**src/rtl/trng_collector_if.sv**
```systemverilog
// Byte output port of the TRNG collector: valid/ready data plus the sticky fault flag.
interface trng_collector_if;
    logic [7:0] data_out;
    logic       data_valid;
    logic       rd_ready;
    logic       fault;

    modport master (output data_out, output data_valid, output fault, input rd_ready);
    modport slave  (input data_out, input data_valid, input fault, output rd_ready);
endinterface

```
**src/rtl/trng_collector.sv**
```systemverilog
// TRNG back end: synchronize and decimate the raw entropy bit, optionally Von Neumann
// debias it, pack MSB-first into bytes and guard the stream with a repetition-count test.
module trng_collector #(
    parameter int SAMPLE_DIV = 4,
    parameter int REP_LIMIT  = 32
) (
    input  logic             clk,
    input  logic             rst_n,
    input  logic             ena,
    input  logic             raw_in,
    input  logic             vn_bypass,
    trng_collector_if.master rd
);
    localparam int CW = $clog2(SAMPLE_DIV);
    localparam int RW = $clog2(REP_LIMIT + 1);

    typedef struct packed {
        logic vld;
        logic b;
    } emit_t;

    typedef enum logic {VN_EMPTY, VN_HELD} vn_state_t;

    logic          s1, s2;
    logic [CW-1:0] cnt;
    logic          strobe;

    vn_state_t     vn_state, vn_next;
    logic          vn_first;
    emit_t         emit;

    logic [RW-1:0] run, run_nxt;
    logic          prev;
    logic          fault_q;

    logic [7:0]    pk, pk_shift, byte_nxt;
    logic [3:0]    bcnt;
    logic          pk_full, out_free, load;
    logic [7:0]    data_q;
    logic          valid_q;

    // Two-flop synchronizer; only s2 is ever sampled.
    always_ff @(posedge clk) begin
        if (!rst_n) begin
            s1 <= 1'b0;
            s2 <= 1'b0;
        end else begin
            s1 <= raw_in;
            s2 <= s1;
        end
    end

    always_ff @(posedge clk) begin
        if (!rst_n || !ena)
            cnt <= '0;
        else if (cnt == CW'(SAMPLE_DIV - 1))
            cnt <= '0;
        else
            cnt <= cnt + CW'(1);
    end

    assign strobe = ena && (cnt == CW'(SAMPLE_DIV - 1));

    always_ff @(posedge clk) begin
        if (!rst_n) begin
            vn_state <= VN_EMPTY;
            vn_first <= 1'b0;
        end else begin
            vn_state <= vn_next;
            if (strobe && !vn_bypass && vn_state == VN_EMPTY)
                vn_first <= s2;
        end
    end

    // A bypass strobe also drops any half pair, so toggling the mode never mixes regimes.
    always_comb begin
        vn_next = vn_state;
        emit    = '0;
        if (!ena) begin
            vn_next = VN_EMPTY;
        end else if (strobe) begin
            if (vn_bypass) begin
                vn_next  = VN_EMPTY;
                emit.vld = 1'b1;
                emit.b   = s2;
            end else if (vn_state == VN_EMPTY) begin
                vn_next = VN_HELD;
            end else begin
                vn_next  = VN_EMPTY;
                emit.vld = (vn_first != s2);
                emit.b   = vn_first;
            end
        end
    end

    always_comb begin
        run_nxt = RW'(1);
        if (run != '0 && s2 == prev)
            run_nxt = (run == RW'(REP_LIMIT)) ? run : run + RW'(1);
    end

    always_ff @(posedge clk) begin
        if (!rst_n) begin
            run     <= '0;
            prev    <= 1'b0;
            fault_q <= 1'b0;
        end else if (!ena) begin
            run <= '0;
        end else if (strobe) begin
            run  <= run_nxt;
            prev <= s2;
            if (run_nxt == RW'(REP_LIMIT))
                fault_q <= 1'b1;
        end
    end

    // A full packer waits for the output register; bits arriving meanwhile are lost.
    assign pk_shift = {pk[6:0], emit.b};
    assign pk_full  = (bcnt == 4'd8);
    assign out_free = !valid_q || rd.rd_ready;
    assign byte_nxt = pk_full ? pk : pk_shift;
    assign load     = !fault_q && out_free && (pk_full || (emit.vld && bcnt == 4'd7));

    always_ff @(posedge clk) begin
        if (!rst_n || fault_q || load) begin
            pk   <= '0;
            bcnt <= '0;
        end else if (emit.vld && !pk_full) begin
            pk   <= pk_shift;
            bcnt <= bcnt + 4'd1;
        end
    end

    always_ff @(posedge clk) begin
        if (!rst_n) begin
            data_q  <= '0;
            valid_q <= 1'b0;
        end else if (fault_q) begin
            valid_q <= 1'b0;
        end else if (load) begin
            data_q  <= byte_nxt;
            valid_q <= 1'b1;
        end else if (valid_q && rd.rd_ready) begin
            valid_q <= 1'b0;
        end
    end

    assign rd.data_out   = data_q;
    assign rd.data_valid = valid_q;
    assign rd.fault      = fault_q;
endmodule
```
**src/flat_wrapper.sv**
```systemverilog
// flat-port wrapper written by rule: the top's interface ports become plain ports
module trng_collector_flat 
#(
    parameter int SAMPLE_DIV = 4,
    parameter int REP_LIMIT  = 32
)
  (clk, rst_n, ena, raw_in, vn_bypass, rd_data_out, rd_data_valid, rd_fault, rd_rd_ready);
  trng_collector_if rd_i ();
  input  logic clk;
  input  logic rst_n;
  input  logic ena;
  input  logic raw_in;
  input  logic vn_bypass;
  output wire logic [$bits(rd_i.data_out)-1:0] rd_data_out;
  output wire logic [$bits(rd_i.data_valid)-1:0] rd_data_valid;
  output wire logic [$bits(rd_i.fault)-1:0] rd_fault;
  input wire logic [$bits(rd_i.rd_ready)-1:0] rd_rd_ready;
  assign rd_data_out = rd_i.data_out;
  assign rd_data_valid = rd_i.data_valid;
  assign rd_fault = rd_i.fault;
  assign rd_i.rd_ready = rd_rd_ready;
  trng_collector #(.SAMPLE_DIV(SAMPLE_DIV), .REP_LIMIT(REP_LIMIT)) u_core (.clk(clk), .rst_n(rst_n), .ena(ena), .raw_in(raw_in), .vn_bypass(vn_bypass), .rd(rd_i));
endmodule
```
**config.mk**
```make
export PLATFORM = asap7
export DESIGN_NAME = trng_collector_flat
export DESIGN_NICKNAME = d
export VERILOG_FILES = /design/src/rtl/trng_collector_if.sv /design/src/rtl/trng_collector.sv /design/src/flat_wrapper.sv
export SDC_FILE = /design/constraint.sdc
export NUM_CORES = 1
export LEC_CHECK = 0
export BUFFER_PORTS_ARGS = -buffer_cell BUFx4_ASAP7_75t_R
export CAP_MARGIN = 5
export CORE_MARGIN = 2
export CORE_UTILIZATION = 40
export CORNER = BC
export DETAILED_ROUTE_END_ITERATION = 10
export HOLD_SLACK_MARGIN = 6.0
export MAX_ROUTING_LAYER = M5
export PLACE_DENSITY = 0.7
export SYNTH_ARGS = -nofsm -noshare
export SYNTH_HDL_FRONTEND = slang
export SYNTH_SLANG_ARGS = --single-unit
```
**constraint.sdc**
```tcl
# times in ps, capacitances in fF
create_clock -name clk -period 602 [get_ports clk]
set_input_delay 150.5 -clock clk [delete_from_list [all_inputs] [get_ports clk]]
set_output_delay 150.5 -clock clk [all_outputs]
set_load 5 [all_outputs]
```
# After elaboration in Yosys (flattened, before gate mapping)
# Cells that the tools add are included.
[word_totals]
reg_bits = 35
latch_bits = 0
ramBits = 0
rom_bits = 0
input_bits = 6
memories = 0
[op_classes]
addsub = 3
mul = 0
div_mod_pow = 0
magnitude_cmp = 0
eq_ne = 7
shifts = 0
muxes = 11
n_bitwise = 3
n_reduce_logical = 28
[ops]
columns = ["operator", "count"]
rows = [
  ["$eq 6x6->1 const B", 2],
  ["$mux 6", 2],
  ["$logic_and 1x1->1", 9],
  ["$mux 2", 4],
  ["$mux 8", 1],
  ["$add 6x1->6 const B", 1],
  ["$logic_not 1->1", 6],
  ["$reduce_and 2->1", 3],
  ["$reduce_bool 6->1", 1],
  ["$logic_or 1x1->1", 5],
  ["$add 4x1->4 const B", 1],
  ["$eq 4x3->1 const B", 1],
  ["$eq 4x4->1 const B", 1],
  ["$mux 1", 4],
  ["$reduce_or 2->1", 2],
  ["$not 1->1", 3],
  ["$reduce_and 3->1", 1],
  ["$add 2x1->2 const B", 1],
  ["$eq 2x2->1 const B", 1],
  ["$reduce_bool 2->1", 1],
  ["$eq 1x1->1", 1],
  ["$ne 1x1->1", 1],
]

# Logic depth before layout (Yosys ltp)
# Gate-level depths: netlist (run 1).
[depth]
word_depth = 9
mapped_depth = 7

# Least setup slack after synthesis (run 1)
# No wires, ideal clock.
[synth_path]
kind = "input to register"
start = "in ena"
end = "reg u_core.pk[6]"
arrival_time_ps = 288.8
t_required_ps = 586.8
path_slack_ps = 298.0
cell_stages = 7
path_buffers = 3
path_cell_list = "BUFx3 -> OA211x2 -> OA211x2 -> BUFx4f -> BUFx4f -> NAND2x1 -> OA211x2"
[synth_via]
elab_chain_len = 7
elab_cells_between_ends = 8
[synth_lines]
columns = ["element", "line_no", "rtl"]
rows = [
  ["start: declaration", "flat_wrapper.sv:11", "input logic ena;"],
  ["$logic_and 1x1->1", "trng_collector.sv:62", "assign strobe = ena && (cnt == CW'(SAMPLE_DIV - 1));"],
  ["$mux 2", "trng_collector.sv:81", "end else if (strobe) begin"],
  ["$mux 2 (*)", "trng_collector.sv:79", "if (!ena) begin"],
  ["$logic_and 1x1->1", "trng_collector.sv:122", "assign load = !fault_q && out_free && (pk_full || (emit.vld && bcnt == 4'd7));"],
  ["$logic_or 1x1->1", "trng_collector.sv:122", ""],
  ["$logic_and 1x1->1", "trng_collector.sv:122", ""],
  ["$logic_or 1x1->1", "trng_collector.sv:125", "if (!rst_n || fault_q || load) begin"],
  ["end signal: assignment", "trng_collector.sv:129", "pk <= pk_shift;"],
  ["end: declaration", "trng_collector.sv:36", "logic [7:0] pk, pk_shift, byte_nxt;"],
]
# Mark *: on every way between the ends. The rest lies on a longest branch, timed or not.
# A chain may end at the register's enable or synchronous reset.

# Final worst setup path (run 1)
[layout_path]
start = "reg u_core.fault_q (netlist: u_core.rd.fault)"
end = "out rd_fault"
[layout_rtl]
columns = ["element", "line_no", "rtl"]
rows = [
  ["start: declaration", "trng_collector.sv:34", "logic fault_q;"],
  ["start signal: assignment", "trng_collector.sv:106", "fault_q <= 1'b0;"],
  ["start signal: assignment", "trng_collector.sv:113", "fault_q <= 1'b1;"],
  ["end: declaration", "flat_wrapper.sv:16", "output wire logic [$bits(rd_i.fault)-1:0] rd_fault;"],
]
# No word-level cell between the ends.

==> results of run 1 <==
## worst max-delay path: cells and delay by family (launching register included)
kind     cells  cell delay (ps)
flops        1               47
buf+inv      2               41
## layer usage
| layer | up-vias | wire, microns | track usage, % |
|---|---|---|---|
| M5 | 0 | 10 | 1.390 |
| M1 | 744 | - | - |
| M6 | 0 | 0 | - |
| M4 | 11 | 31 | 0.9825 |
| M7 | - | 0 | - |
| M2 | 912 | 206 | 9.314 |
| M3 | 75 | 185 | 6.147 |
## power by group through the flow
stage | Clock, uW | Combinational (uW) | Sequential [uW]
after floorplan | 0 | 6.36 | 91.7
after global placement | 0 | 6.56 | 92.1
after detailed placement | 0 | 6.63 | 92.1
after CTS | 58.8 | 6.65 | 88.5
after global routing | 61.7 | 6.97 | 88.6
final | 57.9 | 6.59 | 88.5
## worst max path at each step
| stage | startpoint | to | slack [ps] |
|---|---|---|---|
| after floorplan | ena | u_core.pk[6] | 298 |
| after global placement | ena | u_core.pk[2] | 285 |
| after detailed placement | ena | u_core.pk[3] | 283 |
| after CTS | u_core.rd.fault | rd_fault | 323 |
| after global routing | u_core.rd.fault | rd_fault | 319 |
| final | u_core.rd.fault | rd_fault | 325 |
## registers in the layout (all words and copies together), names as in the netlist, 2 cells and up
name and cells:
u_core.pk 8, u_core.rd.data_out 8, u_core.run 6, u_core.bcnt 4
u_core.cnt 2
## placed cells by master (no fill, tap or decap), types with 2 or more instances in the layout
cell | Yosys | layout
DFFHQNx1 | 35 | 35
INVx1 | 32 | 32
OA211x2 | 24 | 24
NAND2x1 | 23 | 23
BUFx4 | 0 | 15
AO21x1 | 13 | 13
AND3x1 | 9 | 9
AND2x2 | 9 | 9
OA21x2 | 8 | 8
AND4x2 | 8 | 8
XNOR2x2 | 5 | 5
NOR2x1 | 5 | 5
BUFx2 | 4 | 5
AOI211x1 | 4 | 4
AND4x1 | 3 | 3
AO221x1 | 3 | 3
OR4x1 | 2 | 2
XOR2x2 | 2 | 2
AOI21x1 | 2 | 2
OR3x1 | 2 | 2
## kinds of logic (layout without fill, tap and decap cells)
logic type | after synthesis | after routing | synth area share, %
flip-flops | 35 | 35 | 37.84
AO/OA/AOI/OAI | 57 | 57 | 24.22
AND/OR/NAND/NOR | 66 | 66 | 23.73
buffers and inverters | 43 | 56 | 9.405
XOR/XNOR | 8 | 8 | 4.811
## final cells by class
class	instances	area, sq um	area share, %
timing repair buffer	15	1.531	5.119
sequential	35	10.21	34.13
multi-input combinational	131	14.23	47.59
clock inverter	1	0.07290	0.2438
clock buffer	7	0.7144	2.389
tap	58	1.691	5.656
inverter	33	1.458	4.876
## through the flow
stage / power, uW / util (%) / hold WS [ps]
5_1_grt: 157.2 / 46.84 / 35.34
6_report: 153.0 / 46.84 / 33.52
4_1_cts: 153.9 / 46.84 / 33.91
2_1_floorplan: 98.10 / - / 32.64
3_3_place_gp: 98.62 / 45.60 / 33.52
3_5_place_dp: 98.71 / 45.60 / 33.58
==> flow_summary_export.csv, run 1 <==
group,metric,value,unit
run_status,outcome,"finished clean",
timing,setup_tns,0,ps
pwr,p_seq_share,57.8,%
synthesis,post_synth_inst_count,209,
critical_path,worstRegToRegCells,5,
timing,finalCriticalPeriod,276.7,ps
route,drt-total-wl,433,microns
clock_tree,cts_sinks,35,
critical_path,r2r_setup_slack,377,ps
global_route,grt_pass1_wl,738,microns
pwr,power.leakage,0.01989,uW
synthesis,yosys-top-cells-area,"DFFHQNx1 38%, OA211x2 10%, NAND2x1 7.5%, INVx1 5.2%, AO21x1 4.2%",
route,vias,1742,
synthesis,ys_seq_area_share,37.84,%
hold_path,min_path_type,"flop to flop",
placed_design,detailed_place_hpwl,329.2,microns
die,die_w,12.21,microns
timing,clock_skew,3.810,ps
critical_path,start_kind,"flop",
clock_tree,cts_tree,"built",
global_route,grt_pass1_vias,1620,
synthesis,yosysMostFrequentCell,"DFFHQNx1",
timing,worst_slew_pin_slew,58.49,ps
synthesis,synth_seq_cells,35,
clock_tree,worstSkewPairLatency,38,ps
cells_and_area,fillers,320,
run,drv_cap,0,
synthesis,synth_flop_cell,"DFFHQNx1",
timing,layout_setup_ws,325.3,ps
cells_and_area,fin_area,29.90,sq um
route,wl_per_cell,1.546,microns
critical_path,cp.arrival,126,ps
timing,finalHoldViolations,0,
die,dieArea,149.1,sq um
clock_tree,hold_buffers,0,
global_route,grt-ovfl-total,0,
route,vias_per_cell,6.221,
cells_and_area,nNetsFinal,227,
pwr,power.net_switching,35.20,uW
clock_tree,cts_buffer_depth,2,
synthesis,yosysTopAreaCell,"DFFHQNx1",
pwr,swShare,23.01,%
cells_and_area,antenna_cells,0,
timing,relSlewSlack,81.72,%
die,start_util,42.25,%
pwr,combinationalPowerShare,4.3,%
synthesis,async_flop_share,0,%
critical_path,cp_max_fo,4,
synthesis,synth_top_area_share,37.84,%
critical_path,path_class,"flop to primary output",
clock_tree,clockRootBuffer,"BUFx2",
hold_path,hold_depth,1,
critical_path,path_cells,"INVx1 > BUFx4",
pwr,ir_drop,1.047,mV
die,core,63.85,sq um
global_route,gr-usage-all-layers,4.742,%
critical_path,crit_slowest_cell,"DFFHQNx1",
critical_path,cp_slowest_stage_delay,47,ps
die,io_pins,16,
placed_design,io_buffers,15,
timing,slew_viol_final,0,
critical_path,r2r_end,"u_core.pk[3]",
critical_path,r2r-start,"u_core.s2",
pwr,power.internal,117.8,uW
clock_tree,htree_levels,2,
clock_tree,cts_buffers,5,
critical_path,cp-end-kind,"primary output",
critical_path,crit_required,452,ps
cells_and_area,drive_gt1_share,38.29,%
cells_and_area,areaGrowthSynthToFinish,10.86,%
timing,period_share,45.96,%
clock_tree,cts_setup_buffers,0,
die,rows,29,
clock_tree,cts.repair.resized,0,
hold_path,hold_path_end,"u_core.s2",
placed_design,gp_congestion,0.6211,
timing,fmax,3.614,GHz
pwr,p_clk_share,37.9,%
pwr,power.density,5116,mW/mm^2
placed_design,dp.cells,272,
timing,setup_violations,0,
synthesis,ys_types,33,
synthesis,synthTopCellsByCount,"35 x DFFHQNx1, 32 x INVx1, 24 x OA211x2, 23 x NAND2x1, 13 x AO21x1",
synthesis,synth_fp_nets,215,
placed_design,preCtsSetupSlack,283.1,ps
route,ant_nets,0,
cells_and_area,finalNonFillerCells,280,
clock_tree,clk_pin_slew_worst_paths,23,ps
synthesis,synthesis.area,26.97,sq um
timing,rsz0062_at_grt,"false",
route,drc_errors,0,
synthesis,avgSynthCellArea,0.1291,sq um
route,drt_first_pass_iters,4,
hold_path,hold_start,"u_core.s1",
global_route,grt_max_degree,27,
route,drt_iter0_markers,44,
synthesis,yosysWarnings,1,
die,die_h,12.21,microns
placed_design,placed_area,29.12,sq um
Note: power is estimated with default switching activity, not from simulation.
==> run 2: changes to the inputs <==
Clock period 602 ps to 280 ps, I/O delays scaled along.
==> run 2 against run 1 <==
  * Global-route usage shrank 0.16 points
  * Routed wire length shrank 1.8%
  * Critical path type is now flop to flop
  * Worst hold slack gained 0.18 ps
  * Clock-buffer cell count grew 1
  * Largest cell class unchanged
==> flow_summary_export.csv, run 2 (synthesis gave the netlist of run 1 again) <==
group,metric,value,unit
timing,finalCriticalPeriod,224.3,ps
pwr,p_clk_share,36.8,%
critical_path,cp_num_buf_inv,0,
clock_tree,cts_buffers,5,
cells_and_area,fillers,350,
critical_path,path_cells,"XOR2x1 > OA211x2 > NAND3x2 > AND4x1 > OA211x2",
cells_and_area,nNetsFinal,227,
clock_tree,htree_levels,2,
timing,fmax,4.459,GHz
pwr,power.net_switching,71.46,uW
run_status,outcome,"finished clean",
global_route,grt_max_degree,27,
clock_tree,worstSkewPairLatency,37,ps
cells_and_area,areaGrowthSynthToFinish,10.70,%
global_route,grt-ovfl-total,0,
timing,hold_slack,33.69,ps
pwr,ir_drop,1.938,mV
route,drt_first_pass_iters,4,
cells_and_area,final_cell_mix,"35 x DFFHQNx1, 32 x INVx1, 24 x OA211x2, 23 x NAND2x1, 15 x BUFx4",
run,drv_cap,0,
clock_tree,cts_setup_buffers,0,
pwr,swShare,22.12,%
critical_path,path_delay_family,"simple AND/OR/NAND/NOR gates",
placed_design,gp_congestion,0.6154,
critical_path,cp_slowest_stage_delay,60,ps
critical_path,cp.arrival,255,ps
timing,worst_slew_pin_slew,58.35,ps
timing,setup_tns,0,ps
pwr,power.density,10820,mW/mm^2
timing,clock_skew,3.258,ps
timing,period_share,80.09,%
clock_tree,clockRootBuffer,"BUFx2",
timing,slew_viol_final,0,
clock_tree,cts.repair.resized,0,
route,wl_per_cell,1.518,microns
global_route,grt_pass1_vias,1612,
route,ant_nets,0,
clock_tree,cts_tree,"built",
pwr,power,323.1,uW
clock_tree,clk_pin_slew_worst_paths,21,ps
critical_path,start_kind,"flop",
pwr,combinationalPowerShare,4.4,%
route,drt_iter0_markers,42,
critical_path,cp_max_fo,11,
pwr,power.internal,251.6,uW
clock_tree,cts_sinks,35,
timing,relSlewSlack,81.77,%
die,die_w,12.21,microns
timing,rsz0062_at_grt,"false",
die,start_util,42.25,%
critical_path,path_class,"flop to flop",
critical_path,crit_required,311,ps
clock_tree,cts_buffer_depth,2,
route,vias_per_cell,6.264,
placed_design,detailed_place_hpwl,324.4,microns
cells_and_area,antenna_cells,0,
die,core,63.85,sq um
timing,finalHoldViolations,0,
pwr,power.leakage,0.01984,uW
critical_path,crit_top_cell,"OA211x2",
route,vias,1754,
cells_and_area,drive_gt1_share,38.29,%
die,die_h,12.21,microns
timing,setup_violations,0,
clock_tree,hold_buffers,0,
die,dieArea,149.1,sq um
critical_path,crit_slowest_cell,"DFFHQNx1",
cells_and_area,mostFrequentLayoutCell,"DFFHQNx1",
route,drt-total-wl,425,microns
hold_path,min_path_type,"flop to flop",
global_route,gr-usage-all-layers,4.586,%
route,drc_errors,0,
critical_path,cp-end-kind,"flop",
pwr,p_seq_share,58.9,%
die,io_pins,16,
global_route,grt_pass1_wl,709,microns
die,rows,29,
placed_design,io_buffers,15,
## run 2: cell count changes in the layout (fill, tap and decap cells not counted), sizes merged
cell	change
BUF	+1
INV	-1
## run 2: through the flow
step | area [sq um] | std cells | utilization [%] | setup WS (ps)
5_1_grt | 29.86 | 280 | 46.77 | 48.57
3_3_place_gp | 29.12 | 272 | 45.60 | 43.99
4_1_cts | 29.86 | 280 | 46.77 | 56.27
2_1_floorplan | 26.97 | 209 | - | 56.47
6_report | 29.86 | 280 | 46.77 | 55.75
3_5_place_dp | 29.12 | 272 | 45.60 | 41.71
## run 2: worst register-to-register path, stage by stage, from the launching register on
cell      delay [ps]
DFFHQNx1          60
XOR2x1            30
OA211x2           33
NAND3x2           23
AND4x1            45
OA211x2           28
## run 2: worst paths after layout
check	start	end	slack, ps	cells past startpoint
worst max-delay path	u_core.s2	u_core.pk[1]	56	5
worst max register to register	u_core.s2	u_core.pk[1]	56	5
worst min-delay path	u_core.s1	u_core.s2	34	1
worst min register to register	u_core.s1	u_core.s2	34	1
## run 2: power by group through the flow
| stage | Sequential [uW] | Combinational (uW) | Clock, uW |
|---|---|---|---|
| 2_1_floorplan | 197 | 13.7 | 0 |
| 4_1_cts | 190 | 14.2 | 121 |
| 5_1_grt | 190 | 14.8 | 125 |
| 6_report | 190 | 14.1 | 119 |
| 3_3_place_gp | 198 | 14.1 | 0 |
| 3_5_place_dp | 198 | 14.1 | 0 |
## run 2: area by class of cell
type | count | area [sq um] | area share [%]
multi-input combinational | 131 | 14.23 | 47.66
inverter | 33 | 1.458 | 4.883
timing repair buffer | 15 | 1.531 | 5.127
clock buffer | 8 | 0.7436 | 2.490
sequential | 35 | 10.21 | 34.18
tap | 58 | 1.691 | 5.664
## run 2: layer usage
layer / global-route usage [%] / share of wire (%) / up-vias / wire length (microns)
M7: - / 0 / - / 0
M5: 1.390 / 2.4 / 0 / 10
M1: - / - / 744 / -
M6: - / 0 / 0 / 0
M4: 1.195 / 7.1 / 13 / 30
M2: 8.519 / 47 / 944 / 201
M3: 6.147 / 43 / 53 / 183
==> run 3: changes to the inputs <==
Settings changed: PLACE_DENSITY 0.7 to 0.72.
Clock period 280 ps to 195 ps, I/O delays scaled along.
==> run 3 against run 2 <==
  * Register-to-register slack got worse by 48 ps
  * Clock power increased by 95%
  * First-iteration DRC count decreased by 19%
  * Non-clock buffer count increased by 23
  * Fmax increased by 20%
  * Routed wire length increased by 9.2%
  * Via count increased by 5.4%
==> flow_summary_export.csv, run 3 (synthesis gave the netlist of run 1 again) <==
group,metric,value,unit
run_status,outcome,"finished clean",
route,drc_errors,0,
timing,relSlewSlack,86.50,%
die,io_pins,16,
placed_design,io_buffers,15,
critical_path,path_class,"flop to flop",
clock_tree,hold_buffers,0,
route,ant_nets,0,
run,drv_cap,0,
pwr,ir_drop,3.805,mV
global_route,grt_pass1_wl,795,microns
cells_and_area,fillers,317,
route,drt_first_pass_iters,3,
critical_path,cp_num_buf_inv,1,
cells_and_area,nNetsFinal,250,
critical_path,path_cells,"XOR2x1 > OA211x2 > NAND3x2 > AND4x1 > BUFx6f > OA211x2",
global_route,grt-ovfl-total,0,
hold_path,min_path_type,"input pin to flop",
critical_path,r2r_setup_slack,8,ps
clock_tree,clk_pin_slew_worst_paths,23,ps
timing,slew_viol_final,0,
critical_path,cp_slowest_stage_delay,47,ps
critical_path,cp.depth,6,
cells_and_area,drive_gt1_share,44.08,%
cells_and_area,final_cell_mix,"35 x DFFHQNx1, 32 x INVx1, 24 x OA211x2, 23 x NAND2x1, 19 x BUFx3",
route,drt_iter0_markers,34,
global_route,grt_max_degree,18,
timing,rsz0062_at_grt,"false",
pwr,power,530.4,uW
clock_tree,cts_tree,"built",
timing,finalHoldViolations,0,
clock_tree,cts_sinks,35,
cells_and_area,areaGrowthSynthToFinish,20.22,%
critical_path,cp.arrival,218,ps
pwr,power.leakage,0.02345,uW
hold_path,hold_start,"raw_in",
pwr,power.density,16360,mW/mm^2
critical_path,crit_required,226,ps
route,drt-total-wl,464,microns
timing,setup_violations,0,
global_route,gr-usage-all-layers,5.170,%
critical_path,r2r-start,"u_core.s2",
placed_design,dp.cells,295,
critical_path,cp-end-kind,"flop",
route,wl_per_cell,1.531,microns
timing,fmax,5.344,GHz
route,vias,1849,
critical_path,r2r_end,"u_core.pk[6]",
clock_tree,worstSkewPairLatency,38,ps
timing,hold_slack,26.50,ps
critical_path,cp_max_fo,11,
clock_tree,cts_buffers,5,
clock_tree,htree_levels,2,
placed_design,gp_congestion,0.5972,
cells_and_area,mostFrequentLayoutCell,"DFFHQNx1",
clock_tree,cts.repair.resized,0,
timing,finalCriticalPeriod,187.1,ps
die,dieArea,149.1,sq um
die,die_h,12.21,microns
die,core,63.85,sq um
timing,worst_slew_pin_slew,43.19,ps
cells_and_area,fin_area,32.43,sq um
critical_path,worstRegToRegCells,6,
die,die_w,12.21,microns
hold_path,hold_path_end,"u_core.s1",
timing,clock_skew,3.257,ps
cells_and_area,finalNonFillerCells,303,
critical_path,crit_top_cell,"OA211x2",
clock_tree,cts_buffer_depth,2,
critical_path,crit_slowest_cell,"DFFHQNx1",
route,vias_per_cell,6.102,
hold_path,hold_depth,2,
die,rows,29,
timing,setup_tns,0,ps
timing,period_share,95.96,%
critical_path,start_kind,"flop",
placed_design,detailed_place_hpwl,368.9,microns
clock_tree,cts_setup_buffers,0,
global_route,grt_pass1_vias,1751,
die,start_util,42.25,%
critical_path,path_delay_family,"compound AO/OA/AOI/OAI gates",
placed_design,placed_area,31.36,sq um
clock_tree,clockRootBuffer,"BUFx2",
cells_and_area,antenna_cells,0,
-- run 3: layer usage --
layer | vias up | wire length [microns] | track usage [%]
M2 | 1001 | 217 | 9.368
M3 | 44 | 203 | 7.101
M1 | 789 | - | -
M6 | 0 | 0 | -
M5 | 0 | 14 | 1.581
M7 | - | 0 | -
M4 | 15 | 29 | 1.381
-- run 3: cell type report --
class	instances	area [sq um]	share of cell area (%)
Tap cell	58	1.691	5.216
Sequential cell	35	10.21	31.47
Clock buffer	8	1.064	3.282
Timing Repair Buffer	38	3.776	11.65
Inverter	33	1.458	4.496
Multi-Input combinational cell	131	14.23	43.88
-- run 3: worst max-delay path by stage --
stage                        startpoint               endpoint  slack, ps
after floorplan           u_core.cnt[0]           u_core.pk[6]         -5
after global placement      rd_rd_ready  u_core.rd.data_out[0]       0.02
after detailed placement    rd_rd_ready  u_core.rd.data_out[0]         -1
after CTS                     u_core.s2           u_core.pk[6]          9
after global routing          u_core.s2           u_core.pk[6]          3
final                         u_core.s2           u_core.pk[6]          8
-- run 3: report_power, final --
group | total (uW) | switching [uW] | internal [uW]
sequential | 272 | 1.78 | 270
clock | 232 | 93.7 | 138
combinational | 26.4 | 13.4 | 12.9
total | 530 | 109 | 421
-- run 3: metrics by stage --
stage	setup WS, ps	utilization (%)
CTS	8.817	50.79
detailed placement	-1.447	49.12
floorplan	-5.419	-
global route	2.904	50.79
global placement	0.02023	49.12
finish	7.871	50.79
-- run 3: worst reg2reg max path, delay by kind of cell (launching register included) --
family | cells | stage delay [ps]
compound gates | 2 | 54
xor+xnor | 1 | 24
buf+inv | 1 | 16
flops | 1 | 47
simple gates | 2 | 40
